File: config.mk
export PLATFORM = ihp-sg13g2
export DESIGN_NAME = phase_timer
export DESIGN_NICKNAME = d
export VERILOG_FILES = /design/src/rtl/traffic_pkg.sv /design/src/rtl/phase_timer_prescaler.sv /design/src/rtl/phase_timer.sv
export SDC_FILE = /design/constraint.sdc
export NUM_CORES = 1
export LEC_CHECK = 0
export BUFFER_PORTS_ARGS = -buffer_cell sg13g2_buf_2
export CAP_MARGIN = 0
export CELL_PAD_IN_SITES_DETAIL_PLACEMENT = 1
export CELL_PAD_IN_SITES_GLOBAL_PLACEMENT = 2
export CORE_UTILIZATION = 40
export CTS_CLUSTER_SIZE = 7
export DETAILED_ROUTE_END_ITERATION = 10
export GPL_ROUTABILITY_DRIVEN = 0
export PLACE_DENSITY_LB_ADDON = 0.1
export SKIP_CTS_REPAIR_TIMING = 1
export SYNTH_ARGS = -nofsm -noshare
export SYNTH_HDL_FRONTEND = slang
export SYNTH_SLANG_ARGS = --single-unit
File: constraint.sdc
create_clock -name clk -period 1.6 [get_ports clk]
set_clock_uncertainty 0.15 [all_clocks]
set_input_delay 0.08 -clock clk [delete_from_list [all_inputs] [get_ports clk]]
set_output_delay 0.08 -clock clk [all_outputs]
set_load 0.01 [all_outputs]
File: src/rtl/traffic_pkg.sv
// Shared intersection-controller definitions: phase codes, default dwell
// durations and the phase -> duration lookup used by the phase timer.
package traffic_pkg;

  localparam logic [2:0] N_GREEN  = 3'd0;
  localparam logic [2:0] N_YELLOW = 3'd1;
  localparam logic [2:0] RED_1    = 3'd2;
  localparam logic [2:0] E_LEFT   = 3'd3;
  localparam logic [2:0] E_GREEN  = 3'd4;
  localparam logic [2:0] E_YELLOW = 3'd5;
  localparam logic [2:0] RED_2    = 3'd6;
  localparam logic [2:0] N_LEFT   = 3'd7;

  localparam int DEF_T_GREEN  = 30;
  localparam int DEF_T_YELLOW = 4;
  localparam int DEF_T_RED    = 2;
  localparam int DEF_T_LEFT   = 8;

  typedef enum logic {RUN = 1'b0, EXPIRED = 1'b1} mode_t;

  // Duration in ticks, truncated to cw bits; zero (before or after
  // truncation) becomes 1 so a phase can never start already expired.
  function automatic logic [31:0] phase_dur(input logic [2:0] phase, input int cw,
                                            input int tg, input int ty,
                                            input int tr, input int tl);
    logic [31:0] raw;
    logic [31:0] mask;
    case (phase[1:0])
      2'd0:    raw = tg;
      2'd1:    raw = ty;
      2'd2:    raw = tr;
      default: raw = tl;
    endcase
    mask = (cw >= 32) ? '1 : ((32'd1 << cw) - 32'd1);
    raw  = raw & mask;
    return (raw == 32'd0) ? 32'd1 : raw;
  endfunction

endpackage

File: src/rtl/phase_timer_prescaler.sv
// Tick prescaler: counts 0..TICK_DIV-1 while enabled; clear restarts the
// count. wrap is the combinational "this edge ends a tick period" strobe.
module tick_prescaler #(
  parameter int TICK_DIV = 50_000_000
) (
  input  logic clk,
  input  logic reset,
  input  logic clear,
  input  logic en,
  output logic wrap,
  output logic tick
);

  localparam int PW = (TICK_DIV > 1) ? $clog2(TICK_DIV) : 1;

  logic [PW-1:0] pre;

  assign wrap = en && !clear && (pre == PW'(TICK_DIV - 1));

  always_ff @(posedge clk) begin
    if (reset || clear) begin
      pre  <= '0;
      tick <= 1'b0;
    end else if (!en) begin
      tick <= 1'b0;
    end else if (wrap) begin
      pre  <= '0;
      tick <= 1'b1;
    end else begin
      pre  <= pre + 1'b1;
      tick <= 1'b0;
    end
  end

endmodule

File: src/rtl/phase_timer.sv
// Per-phase dwell timer: reloads on every phase change, counts down in
// prescaled ticks and fires a single-cycle expire to advance the FSM.
module phase_timer
  import traffic_pkg::*;
#(
  parameter int TICK_DIV = 50_000_000,
  parameter int CW       = 6,
  parameter int T_GREEN  = DEF_T_GREEN,
  parameter int T_YELLOW = DEF_T_YELLOW,
  parameter int T_RED    = DEF_T_RED,
  parameter int T_LEFT   = DEF_T_LEFT
) (
  input  logic          clk,
  input  logic          reset,
  input  logic [2:0]    phase,
  input  logic          hold,
  output logic          expire,
  output logic          tick,
  output logic [CW-1:0] remaining
);

  localparam logic [CW-1:0] DUR_RESET =
    CW'(phase_dur(N_GREEN, CW, T_GREEN, T_YELLOW, T_RED, T_LEFT));

  logic [2:0]    phase_q;
  mode_t         mode;
  logic          reload;
  logic          wrap;
  logic [CW-1:0] dur_next;

  assign reload   = (phase != phase_q);
  assign dur_next = CW'(phase_dur(phase, CW, T_GREEN, T_YELLOW, T_RED, T_LEFT));

  tick_prescaler #(.TICK_DIV(TICK_DIV)) u_pre (
    .clk   (clk),
    .reset (reset),
    .clear (reload),
    .en    (!hold),
    .wrap  (wrap),
    .tick  (tick)
  );

  // Reload outranks the final tick, so a coincident phase change never
  // produces a stray expire.
  always_ff @(posedge clk) begin
    if (reset) begin
      phase_q   <= N_GREEN;
      remaining <= DUR_RESET;
      mode      <= RUN;
      expire    <= 1'b0;
    end else if (reload) begin
      phase_q   <= phase;
      remaining <= dur_next;
      mode      <= RUN;
      expire    <= 1'b0;
    end else if (hold) begin
      expire <= 1'b0;
    end else begin
      expire <= 1'b0;
      if (wrap && mode == RUN) begin
        if (remaining > CW'(1)) begin
          remaining <= remaining - 1'b1;
        end else begin
          remaining <= '0;
          expire    <= 1'b1;
          mode      <= EXPIRED;
        end
      end
    end
  end

endmodule

* Word-level counts from Yosys, hierarchy flattened
Cells that the tools add are included.
Storage, ports and cells: memories kept 0, bits of input ports 6, bits in registers 38, bits in latches 0, output and inout bits 8, RAM bits 0, word-level logic and storage cells 41, bits in read-only memories 0
Operators by class: bitwise logic cells 4, equal/unequal tests 5, div/mod/pow operators 0, add/sub/neg operators 2, reductions and logical operators 14, mux-type cells 9, multiply operators 0, shifts and indexed selects 0, magnitude comparators 1
Operator list (number):
- 32-bit zero test | 1
- 6-bit two-way mux | 5
- 26-bit by 1-bit adder with 26-bit output, second input constant | 1
- 26-bit equality test, second input constant | 1
- 26-bit two-way mux | 1
- 5-bit case mux with 3 select lines | 1
- 6-bit by 1-bit greater-than comparator with 1-bit output, second input constant | 1
- 6-bit by 1-bit subtractor with 6-bit output, second input constant | 1
- 1-bit NOT | 4
- 2-bit OR reduction | 2
- 4-bit OR reduction | 1
- 1-bit logical AND | 3
- 3-bit != test | 1
- 3-bit AND reduction | 1
- 2-bit by 1-bit equality test with 1-bit output, second input constant | 1
- 2-bit equality test, second input constant | 1
- 1-bit zero test | 2
- 2-bit zero test | 1
- 1-bit two-way mux | 2
- 2-bit by 1-bit != test with 1-bit output, second input constant | 1
- 2-bit AND reduction | 1
- 2-bit nonzero test | 1
- 1-bit logical OR | 1

* Logic depth before layout (Yosys ltp)
Gate-level depths: netlist of the first run.
depth in word-level cells 8, gate-level depth with buffers 7, mapped depth without buffers 5

* By module
Synthesis of the first run repeated with hierarchy kept, for this count alone.
Second synthesis, totals: cell total of the unflattened synthesis 212, area, all modules 3621.5 um^2
Modules (own cells, without submodules):
- tick_prescaler | seq. area each 1322.7 um^2, cells an instance 147, area an instance 2547.4 um^2, instances 1
- phase_timer | seq. area each 538.9 um^2, cells an instance 65, area an instance 1074.1 um^2, instances 1

* Worst setup path before layout of the first run
Ideal clock, no wire load.
kind register to register, start point register u_pre.pre[14], end point register remaining[0], required time 1324 ps, setup time 126 ps, slack 126 ps, arrival time 1198 ps, clock period less this slack 1474 ps, stages on the path, launching flop included 7, buffers on the path 1, cells stage by stage dfrbpq_1 -> nand4_1 -> or4_1 -> or4_1 -> buf_4 -> or4_1 -> a21oi_1
Between the ends: word-level cells in the longest chain between the ends 5
Ends and longest elaborated chain:
- start, declared | RTL line phase_timer_prescaler.sv:16 | logic [PW-1:0] pre;
- start signal, assigned | RTL line phase_timer_prescaler.sv:30 | pre <= pre + 1'b1;
- 26-bit equality test | RTL line phase_timer_prescaler.sv:18 | assign wrap = en && !clear && (pre == PW'(TICK_DIV - 1));
- 1-bit logical AND | RTL line phase_timer_prescaler.sv:18
- 1-bit logical AND | RTL line phase_timer.sv:60 | if (wrap && mode == RUN) begin
- 2-bit nonzero test (no source line)
- 2-bit AND reduction (no source line)
- end signal, assigned | RTL line phase_timer.sv:53 | remaining <= dur_next;
- end signal, assigned | RTL line phase_timer.sv:62 | remaining <= remaining - 1'b1;
- end, declared | RTL line phase_timer.sv:19 | output logic [CW-1:0] remaining
Every way passes these cells. A chain may end at the register's enable or synchronous reset.

* Final worst setup path of the first run
start point input port hold, end point register u_pre.pre[14]
Between the ends: word-level cells in the longest chain between the ends 4
Ends and longest elaborated chain:
- start, declared | RTL line phase_timer.sv:16 | input logic hold,
- 1-bit zero test | RTL line phase_timer.sv:38 | .en (!hold),
- 1-bit logical AND (2 in series) | RTL line phase_timer_prescaler.sv:18
- 26-bit two-way mux | RTL line phase_timer_prescaler.sv:26 | end else if (wrap) begin
Parallel ways exist; a longest one is shown, timed or not.

==> run_results.csv, run 1 <==
group,metric,value,unit
run_status,run_status,"finished clean",
yosys,yosysTopAreaCellShare,52.1,%
power,seqPwrFrac,71.7,%
clocking,cts_htree_levels,3,
sta,max-slew-margin-rel,87.4,%
power,total_power,0.00181,W
worst_setup_path,path_buf_inv,5,
detailed_routing,drtPass1Iterations,4,
placement,dp_hpwl,4.54,mm
worst_setup_path,cp.arrival,1.44,ns
final_layout,final_nets,297,
final_layout,fin_util,50.9,%
worst_setup_path,end_kind,"flop",
detailed_routing,wire_per_inst,20.8,um
min_path,holdPathStages,2,
final_layout,drive_above_1_share,9.97,%
die,fp.dieArea,16800,um2
detailed_routing,drcViolationCount,0,
yosys,synth_area_leaders,"dfrbpq_1 (52%), xnor2_1 (8.5%), nor2_1 (6.3%), nor4_1 (4.0%), a21oi_1 (2.5%)",
global_route,grt_pass1_wl,9.74,mm
yosys,synth.most_common_cell,"dfrbpq_1",
power,pwr-share-comb,4.6,%
power,switching_share,15.0,%
yosys,synth_cells,211,
placement,port-buffer-count,13,
global_route,grt-ovfl-total,0,
worst_setup_path,slowest_stage,"dlygate4sd3_1",
worst_setup_path,cp_cell_sequence,"dlygate4sd3_1 > buf_2 > nor2b_2 > nand4_1 > buf_2 > buf_1 > buf_1 > nor3_1 > xnor2_1 > nor2_1",
sta,worst_pin_slew,0.316,ns
power,p_leak,249,nW
final_layout,synthToLayoutAreaGrowth,21.5,%
power,switchingPower,0.000271,W
detailed_routing,drt-total-wl,6.04,mm
power,power_density,417,nW/um2
detailed_routing,detail-route-antenna-nets,0,
die,die_h,130,um
final_layout,antenna-diode-count,0,
die,top_level_ports,14,
detailed_routing,dr_wl_metal4,25,um
sta,hold_violations,0,
worst_setup_path,cp_slowest_stage_delay,0.36,ns
sta,setup_viol,0,
yosys,syn_area,3570,um2
yosys,ys_seq_area_share,52.1,%
min_path,hold_class,"flop to flop",
yosys,synth.avg_cell_area,16.9,um2
sta,drv_fanout,0,
clocking,clk_latency,0.22,ns
detailed_routing,wl_metal3,2.42,mm
yosys,synth_common_cells,"dfrbpq_1 (38), nor2_1 (31), xnor2_1 (21)",
sta,finalCritPeriodShare,93.0,%
yosys,ys_ff_latch,38,
power,clockPowerShare,23.7,%
detailed_routing,viasPerCell,5.42,
clocking,clockBufferDepth,2,
placement,preCtsSetupSlack,0.0201,ns
worst_setup_path,critical_path.top_delay_family,"buffers and inverters",
die,dieWidth,130,um
worst_setup_path,r2r_cells,5,
worst_setup_path,worstPathRequired,1.56,ns
worst_setup_path,cp_max_fo,8,
worst_setup_path,critical_path_class,"input pin to flop",
sta,fmax,672,MHz
global_route,antenna_found_initial,0,
die,tap-cell-count,0,
power,internal-power,0.00154,W
clocking,cts_tree,"done",
clocking,cts_made_buffers,9,
yosys,synth_top_area_cell,"dfrbpq_1",
run,drv_cap,0,
worst_setup_path,worst_setup_path_start_kind,"input pin",
global_route,grt_use_total,5.27,%
die,start_util,41.9,%
detailed_routing,drtIter0Drc,52,
yosys,synthFlopType,"dfrbpq_1",
sta,fin_crit,1.49,ns
clocking,cts.sinks,38,
sta,rsz0062_at_grt,"yes",
detailed_routing,num_vias,1578,
global_route,grt_pass1_vias,1685,
yosys,yosys_warnings,1,
worst_setup_path,critical_path_depth,10,
die,fp.coreArea,8530,um2
clocking,root_buffer,"buf_4",
detailed_routing,wl_metal2,3.60,mm
clocking,clkTransAtPathRegs,0.04,ns
global_route,grt_max_degree,9,
die,rows,24,
power,ir_drop,4280,uV
sta,fin_ws,0.112,ns
yosys,yosysUniqueCellTypes,26,
sta,slew_viol_final,0,
[registers in the layout, indices dropped and copies added, names as in the netlist]
register / count
u_pre.tick: 1
phase_q: 3
remaining: 6
mode: 1
expire: 1
u_pre.pre: 26
[metrics by stage]
stage               hold slack (ns)  TNS, ns  area, um2  std cells
floorplan                   -0.0172        0       3840        248
global placement             0.0986        0       4040        272
detailed placement            0.103        0       4040        272
CTS                          -0.137        0       4180        283
global route                  0.202  -0.0128       4340        291
finish                        0.169        0       4340        291
[power groups by stage]
stage / registers, W / logic (W) / clock network, W
after global routing: 0.00130 / 0.0000941 / 0.000485
after floorplan: 0.00131 / 0.0000443 / 0
after CTS: 0.00130 / 0.0000721 / 0.000446
after global placement: 0.00131 / 0.0000719 / 0
final: 0.00130 / 0.0000828 / 0.000429
after detailed placement: 0.00131 / 0.0000716 / 0
[per-layer routing]
metal / track usage [%] / part of all wire, % / up-vias
Metal1: - / - / 873
Metal2: 13.8 / 60 / 697
Metal3: 7.95 / 40 / 8
Metal4: 0 / 0.41 / 0
Metal5: 0 / 0 / -
[layout make-up]
type,count,area [um2]
fill,599,4190
sequential,38,1860
multi-input combinational,153,1600
timing repair buffer,38,388
tie,38,276
clock buffer,9,131
inverter,13,70.8
clock inverter,2,10.9
[logic make-up after synthesis]
logic type | after synthesis | share of synthesized area [%]
AO/OA/AOI/OAI | 21 | 5.38
multiplexers | 3 | 1.52
flip-flops | 38 | 52.1
other | 1 | 0.203
buffers and inverters | 19 | 3.61
AND/OR/NAND/NOR | 104 | 27.0
XOR/XNOR | 25 | 10.2
[cell usage in the layout (no fill, tap or decap), drive strengths merged]
master and count:
o21ai 10, nor3 8, mux2 3, or3 2, nand4 6, nand2 10, nor2 31, and4 3
buf 40, nor4 13, nand2b 4, nand3b 2, dfrbpq 38, a22oi 1, nor2b 7, tiehi 38
xnor2 21, or4 5, dlygate4sd3 7, and2 2, inv 15, nand3 6, or2 5, xor2 4
a21oi 10
[worst reg2reg max path, stage by stage, from the launching register on]
cell and delay [ns]:
dfrbpq_1 0.21, nand4_1 0.15, or4_1 0.27, nor4_1 0.28
mux2_1 0.22, o21ai_1 0.07
[final timing paths]
path            startpoint             to  slack, ns
max                   hold  u_pre.pre[14]       0.11
min          u_pre.pre[25]  u_pre.pre[25]       0.17
max reg2reg  u_pre.pre[14]   remaining[3]       0.12
min reg2reg  u_pre.pre[25]  u_pre.pre[25]       0.17
Note: power is estimated with default switching activity, not from simulation.
==> run 2, diff against run 1 <==
- SYNTH_HIERARCHICAL: default -> 1
==> run_results.csv, run 2 <==
group,metric,value,unit
sta,fin_crit,1.64,ns
sta,hold_violations,0,
clocking,clockBufferDepth,2,
die,die_h,130,um
clocking,root_buffer,"buf_4",
detailed_routing,dr_wl_metal4,93,um
die,top_level_ports,14,
clocking,clkTransAtPathRegs,0.04,ns
worst_setup_path,path_common_cell,"nand3_1",
global_route,grt_use_total,5.25,%
worst_setup_path,r2r_cells,10,
yosys,synth_comb_area_leader,"simple AND/OR/NAND/NOR gates",
worst_setup_path,worstSetupEndpoint,"remaining[2]",
die,tap-cell-count,0,
power,p_leak,242,nW
sta,worst_pin_slew,0.321,ns
sta,drv_fanout,0,
yosys,yosysTopAreaCellShare,51.4,%
run_status,failed_checks,"negative setup slack",
global_route,grt_max_degree,9,
worst_setup_path,cp_max_fo,3,
yosys,ys_ff_latch,38,
yosys,synth_common_cells,"dfrbpq_1 (38), nor2_1 (37), xnor2_1 (21)",
clocking,cts.sinks,38,
worst_setup_path,worst_setup_path_start_kind,"flop",
final_layout,antenna-diode-count,0,
placement,placed_cell_area,4130,um2
yosys,ys_seq_area_share,51.4,%
detailed_routing,drtIter0Drc,39,
power,power_density,407,nW/um2
die,dieWidth,130,um
worst_setup_path,cp.arrival,1.59,ns
final_layout,drive_above_1_share,12.7,%
yosys,synth_top_area_cell,"dfrbpq_1",
final_layout,largest_reg_flops,26,
worst_setup_path,r2r_slack,-0.04,ns
yosys,synth_area_leaders,"dfrbpq_1 (51%), xnor2_1 (8.4%), nor2_1 (7.4%), xor2_1 (3.2%), nand3_1 (2.8%)",
worst_setup_path,cp-startpoint,"phase_q[2]",
worst_setup_path,worstPathRequired,1.56,ns
worst_setup_path,timing.rr.start,"phase_q[2]",
yosys,yosys_warnings,4,
yosys,synth.most_common_cell,"dfrbpq_1",
detailed_routing,wl_metal3,2.56,mm
clocking,cts_made_buffers,9,
final_layout,multi_input_area,1620,um2
detailed_routing,wl_metal2,3.51,mm
global_route,antenna_found_initial,0,
sta,finalCritPeriodShare,102,%
final_layout,top_register,"u_pre/pre",
die,fp.coreArea,8580,um2
final_layout,synthToLayoutAreaGrowth,23.5,%
run,drv_cap,0,
yosys,yosysUniqueCellTypes,30,
final_layout,fin_util,52.2,%
detailed_routing,drtPass1Iterations,4,
run_status,run_status,"finished with violations",
die,rows,24,
final_layout,largestRegisters,"u_pre/pre (26), remaining (6), phase_q (3)",
power,ir_drop,3360,uV
worst_setup_path,cp_cell_sequence,"xor2_1 > nand3b_1 > nor3_2 > nand3_1 > nor4_2 > nor2b_2 > buf_1 > nand3_1 > a21oi_1 > a22oi_1",
die,start_util,42.2,%
clocking,cts_tree,"done",
yosys,synth_cells,212,
final_layout,final_cell_mix,"tiehi (38), nor2_1 (37), dfrbpq_1 (36)",
clocking,clk_latency,0.23,ns
detailed_routing,drcViolationCount,0,
final_layout,seq_area,1870,um2
global_route,grt_pass1_wl,10.0,mm
final_layout,layout_commonest_cell,"tiehi",
placement,port-buffer-count,13,
yosys,synth_xor_area_share,11.6,%
sta,max-slew-margin-rel,87.2,%
yosys,synthFlopType,"dfrbpq_1",
worst_setup_path,end_kind,"flop",
die,fp.dieArea,16900,um2
worst_setup_path,cp_slowest_stage_delay,0.18,ns
detailed_routing,drt-total-wl,6.17,mm
detailed_routing,viasPerCell,5.18,
clocking,cts_htree_levels,3,
worst_setup_path,critical_path_class,"flop to flop",
detailed_routing,wire_per_inst,20.1,um
placement,preCtsSetupSlack,-0.0454,ns
yosys,synth_simple_gate_area_share,28.1,%
sta,setup_viol,4,
yosys,synth_compound_gate_area_share,3.56,%
sta,fin_ws,-0.0351,ns
yosys,syn_area,3620,um2
sta,rsz0062_at_grt,"yes",
sta,fmax,612,MHz
worst_setup_path,slowest_stage,"dfrbpq_1",
yosys,synth.avg_cell_area,17.1,um2
final_layout,final_nets,313,
final_layout,num-fill-cells,608,
worst_setup_path,reg2reg_to,"remaining[2]",
placement,dp_hpwl,4.57,mm
detailed_routing,detail-route-antenna-nets,0,
min_path,hold_class,"input pin to flop",
final_layout,fin_area,4470,um2
sta,slew_viol_final,0,
yosys,muxShareOfSynthArea,1.00,%
global_route,grt-ovfl-total,0,
global_route,grt_pass1_vias,1689,
detailed_routing,num_vias,1590,
## run 2: cell count changes after synthesis, sizes merged, moves of 4 or more
cell / change
xor2: +4
nor2: +6
or4: -5
o21ai: -5
nand3: +5
## run 2: stage by stage
stage               setup TNS [ns]  instances  hold WS (ns)  power (W)
finish                      -0.114        307       0.00650    0.00182
detailed placement          -0.116        280         0.109    0.00138
global route                -0.919        307        0.0148    0.00189
CTS                         -0.262        291        -0.136    0.00182
floorplan                        0        248       -0.0172    0.00136
global placement                 0        280         0.101    0.00138
## run 2: area by class of cell
cell class,count,share of cell area (%)
multi-input cells,152,36.3
repair buffers,55,11.2
flip-flops and latches,38,41.7
inverters,13,1.58
clock inverters,2,0.243
clock buffers,9,2.92
tie cells,38,6.16
## run 2: cells by family (layout without fill, tap and decap cells)
kind of cell | after synthesis | in the layout
compound gates | 14 | 14
flops | 38 | 38
simple gates | 107 | 107
other cells | 2 | 38
buf+inv | 20 | 79
mux | 2 | 2
xor+xnor | 29 | 29
## run 2: power by group
part / internal, W / total (W) / switching, W
clock network: 0.000210 / 0.000435 / 0.000225
logic: 0.0000411 / 0.0000856 / 0.0000444
registers: 0.00129 / 0.00130 / 0.00000756
## run 2: worst min-delay path by stage
stage	startpoint	to	cells after the start
floorplan	reset	phase_q[2]	1
global placement	phase[2]	phase_q[2]	2
detailed placement	phase[2]	phase_q[2]	2
CTS	phase[2]	phase_q[2]	2
global route	reset	phase_q[2]	3
finish	reset	phase_q[2]	3
## run 2: layer usage
metal | GRT usage [%] | share of wire (%) | up-vias
Metal3 | 8.11 | 42 | 21
Metal1 | - | - | 891
Metal4 | 0 | 1.5 | 0
Metal2 | 13.6 | 57 | 678
Metal5 | 0 | 0 | -
## run 2: critical path: cells and delay by family, from the launching register on
family,cells,cell delay (ns)
buffers and inverters,1,0.11
DFF,1,0.18
and+or+nand+nor,6,0.81
AOI/OAI and AO/OA,2,0.18
xor gates and xnor gates,1,0.10
==> run 3, diff against run 2 <==
- PLACE_DENSITY: default -> 0.9
- PLACE_DENSITY_LB_ADDON: 0.1 -> default
==> run_results.csv, run 3 (synthesized netlist as in run 2, its figures left out) <==
group,metric,value,unit
worst_setup_path,cp.arrival,1.52,ns
clocking,clkTransAtPathRegs,0.04,ns
die,top_level_ports,14,
worst_setup_path,end_kind,"flop",
worst_setup_path,path_buf_inv,0,
detailed_routing,wl_metal3,2.47,mm
clocking,cts_tree,"done",
global_route,antenna_found_initial,0,
detailed_routing,dr_wl_metal4,99,um
detailed_routing,wire_per_inst,20.4,um
final_layout,drive_above_1_share,12.8,%
clocking,root_buffer,"buf_4",
final_layout,final_cell_mix,"dfrbpq_1 (38), tiehi (38), nor2_1 (37)",
clocking,clockBufferDepth,2,
detailed_routing,num_vias,1582,
worst_setup_path,worst_setup_path_start_kind,"flop",
sta,fin_ws,0.0391,ns
worst_setup_path,worstPathRequired,1.56,ns
final_layout,antenna-diode-count,0,
final_layout,top_register,"u_pre/pre",
final_layout,synthToLayoutAreaGrowth,21.1,%
clocking,cts_made_buffers,9,
final_layout,stdcell_count,296,
die,die_h,130,um
placement,place_inst,277,
worst_setup_path,slowest_stage,"dfrbpq_1",
sta,fin_crit,1.56,ns
sta,max-slew-margin-rel,88.0,%
final_layout,num-fill-cells,592,
placement,port-buffer-count,13,
power,pwr-share-comb,4.4,%
power,switching_share,15.0,%
sta,rsz0062_at_grt,"yes",
run,drv_cap,0,
run_status,run_status,"finished clean",
global_route,grt_pass1_wl,9.89,mm
final_layout,seq_area,1860,um2
placement,placed_cell_area,4120,um2
sta,slew_viol_final,0,
clocking,clk_latency,0.23,ns
power,internal-power,0.00154,W
die,dieWidth,130,um
power,seqPwrFrac,71.8,%
detailed_routing,drtPass1Iterations,4,
die,rows,24,
clocking,cts.sinks,38,
final_layout,fin_area,4390,um2
die,start_util,42.2,%
sta,finalCritPeriodShare,97.6,%
detailed_routing,drcViolationCount,0,
die,fp.coreArea,8580,um2
worst_setup_path,cp_max_fo,3,
worst_setup_path,cp_slowest_stage_delay,0.18,ns
power,switchingPower,0.000270,W
final_layout,largest_reg_flops,26,
detailed_routing,wl_metal2,3.46,mm
min_path,hold_class,"input pin to flop",
global_route,grt-ovfl-total,0,
sta,tns,0,ns
power,p_leak,248,nW
global_route,grt_use_total,5.22,%
sta,fmax,641,MHz
detailed_routing,viasPerCell,5.34,
worst_setup_path,critical_path.top_delay_family,"simple AND/OR/NAND/NOR gates",
power,power_density,412,nW/um2
sta,drv_fanout,0,
worst_setup_path,cp_cell_sequence,"xor2_1 > nand3b_1 > nor3_2 > nand3_1 > nor4_2 > nor2b_2 > and3_1 > mux2_1 > o21ai_1",
power,ir_drop,2720,uV
final_layout,multi_input_area,1620,um2
die,tap-cell-count,0,
global_route,grt_max_degree,9,
sta,setup_viol,0,
power,clockPowerShare,23.8,%
global_route,grt_pass1_vias,1691,
sta,worst_pin_slew,0.301,ns
detailed_routing,drt-total-wl,6.03,mm
placement,dp_hpwl,4.50,mm
detailed_routing,drtIter0Drc,63,
clocking,cts_htree_levels,3,
detailed_routing,detail-route-antenna-nets,0,
detailed_routing,highest_layer,"Metal4",
sta,hold_violations,0,
worst_setup_path,critical_path_class,"flop to flop",
final_layout,final_nets,302,
placement,preCtsSetupSlack,0.0173,ns
die,fp.dieArea,16900,um2
final_layout,largestRegisters,"u_pre/pre (26), remaining (6), phase_q (3)",
run 3: changes by cell type in the layout (fill, tap and decap cells not counted), sizes merged:
cell         previous run  this run
buf                    58        49
dlygate4sd3             6         4
run 3: worst paths after layout:
check	start	to	slack, ns	depth (start not counted)
setup / recovery	phase_q[2]	remaining[3]	0.04	9
hold / removal	reset	phase_q[2]	0.003	3
setup reg to reg	phase_q[2]	remaining[3]	0.04	9
hold reg to reg	remaining[5]	remaining[5]	0.17	2
run 3: final cells by class:
class / count / share of cell area, %
Clock inverter: 2 / 0.248
Timing Repair Buffer: 44 / 9.47
Clock buffer: 9 / 2.98
Inverter: 13 / 1.61
Multi-Input combinational cell: 152 / 36.9
Tie cell: 38 / 6.29
Sequential cell: 38 / 42.4
run 3: power groups by stage:
stage | Combinational (W) | Sequential (W) | Clock, W
2_1_floorplan | 0.0000438 | 0.00131 | 0
3_3_place_gp | 0.0000706 | 0.00131 | 0
3_5_place_dp | 0.0000713 | 0.00131 | 0
4_1_cts | 0.0000716 | 0.00130 | 0.000453
5_1_grt | 0.0000905 | 0.00130 | 0.000488
6_report | 0.0000796 | 0.00130 | 0.000429
run 3: tightest hold or removal path, stage by stage:
cell	delay (ns)
buf_2	0.06
buf_1	0.15
nor2b_1	0.06
run 3: through the flow:
stage | hold slack (ns) | util, % | total power [W]
floorplan | -0.0172 | - | 0.00136
global placement | 0.101 | 48.1 | 0.00138
detailed placement | 0.107 | 48.1 | 0.00138
CTS | -0.145 | 49.7 | 0.00182
global route | 0.00608 | 51.1 | 0.00187
finish | 0.00262 | 51.1 | 0.00181
run 3: routing by layer:
layer / GRT usage (%) / vias to the layer above
Metal1: - / 868
Metal2: 14.4 / 705
Metal3: 7.43 / 9
Metal4: 0 / 0
Metal5: 0 / -
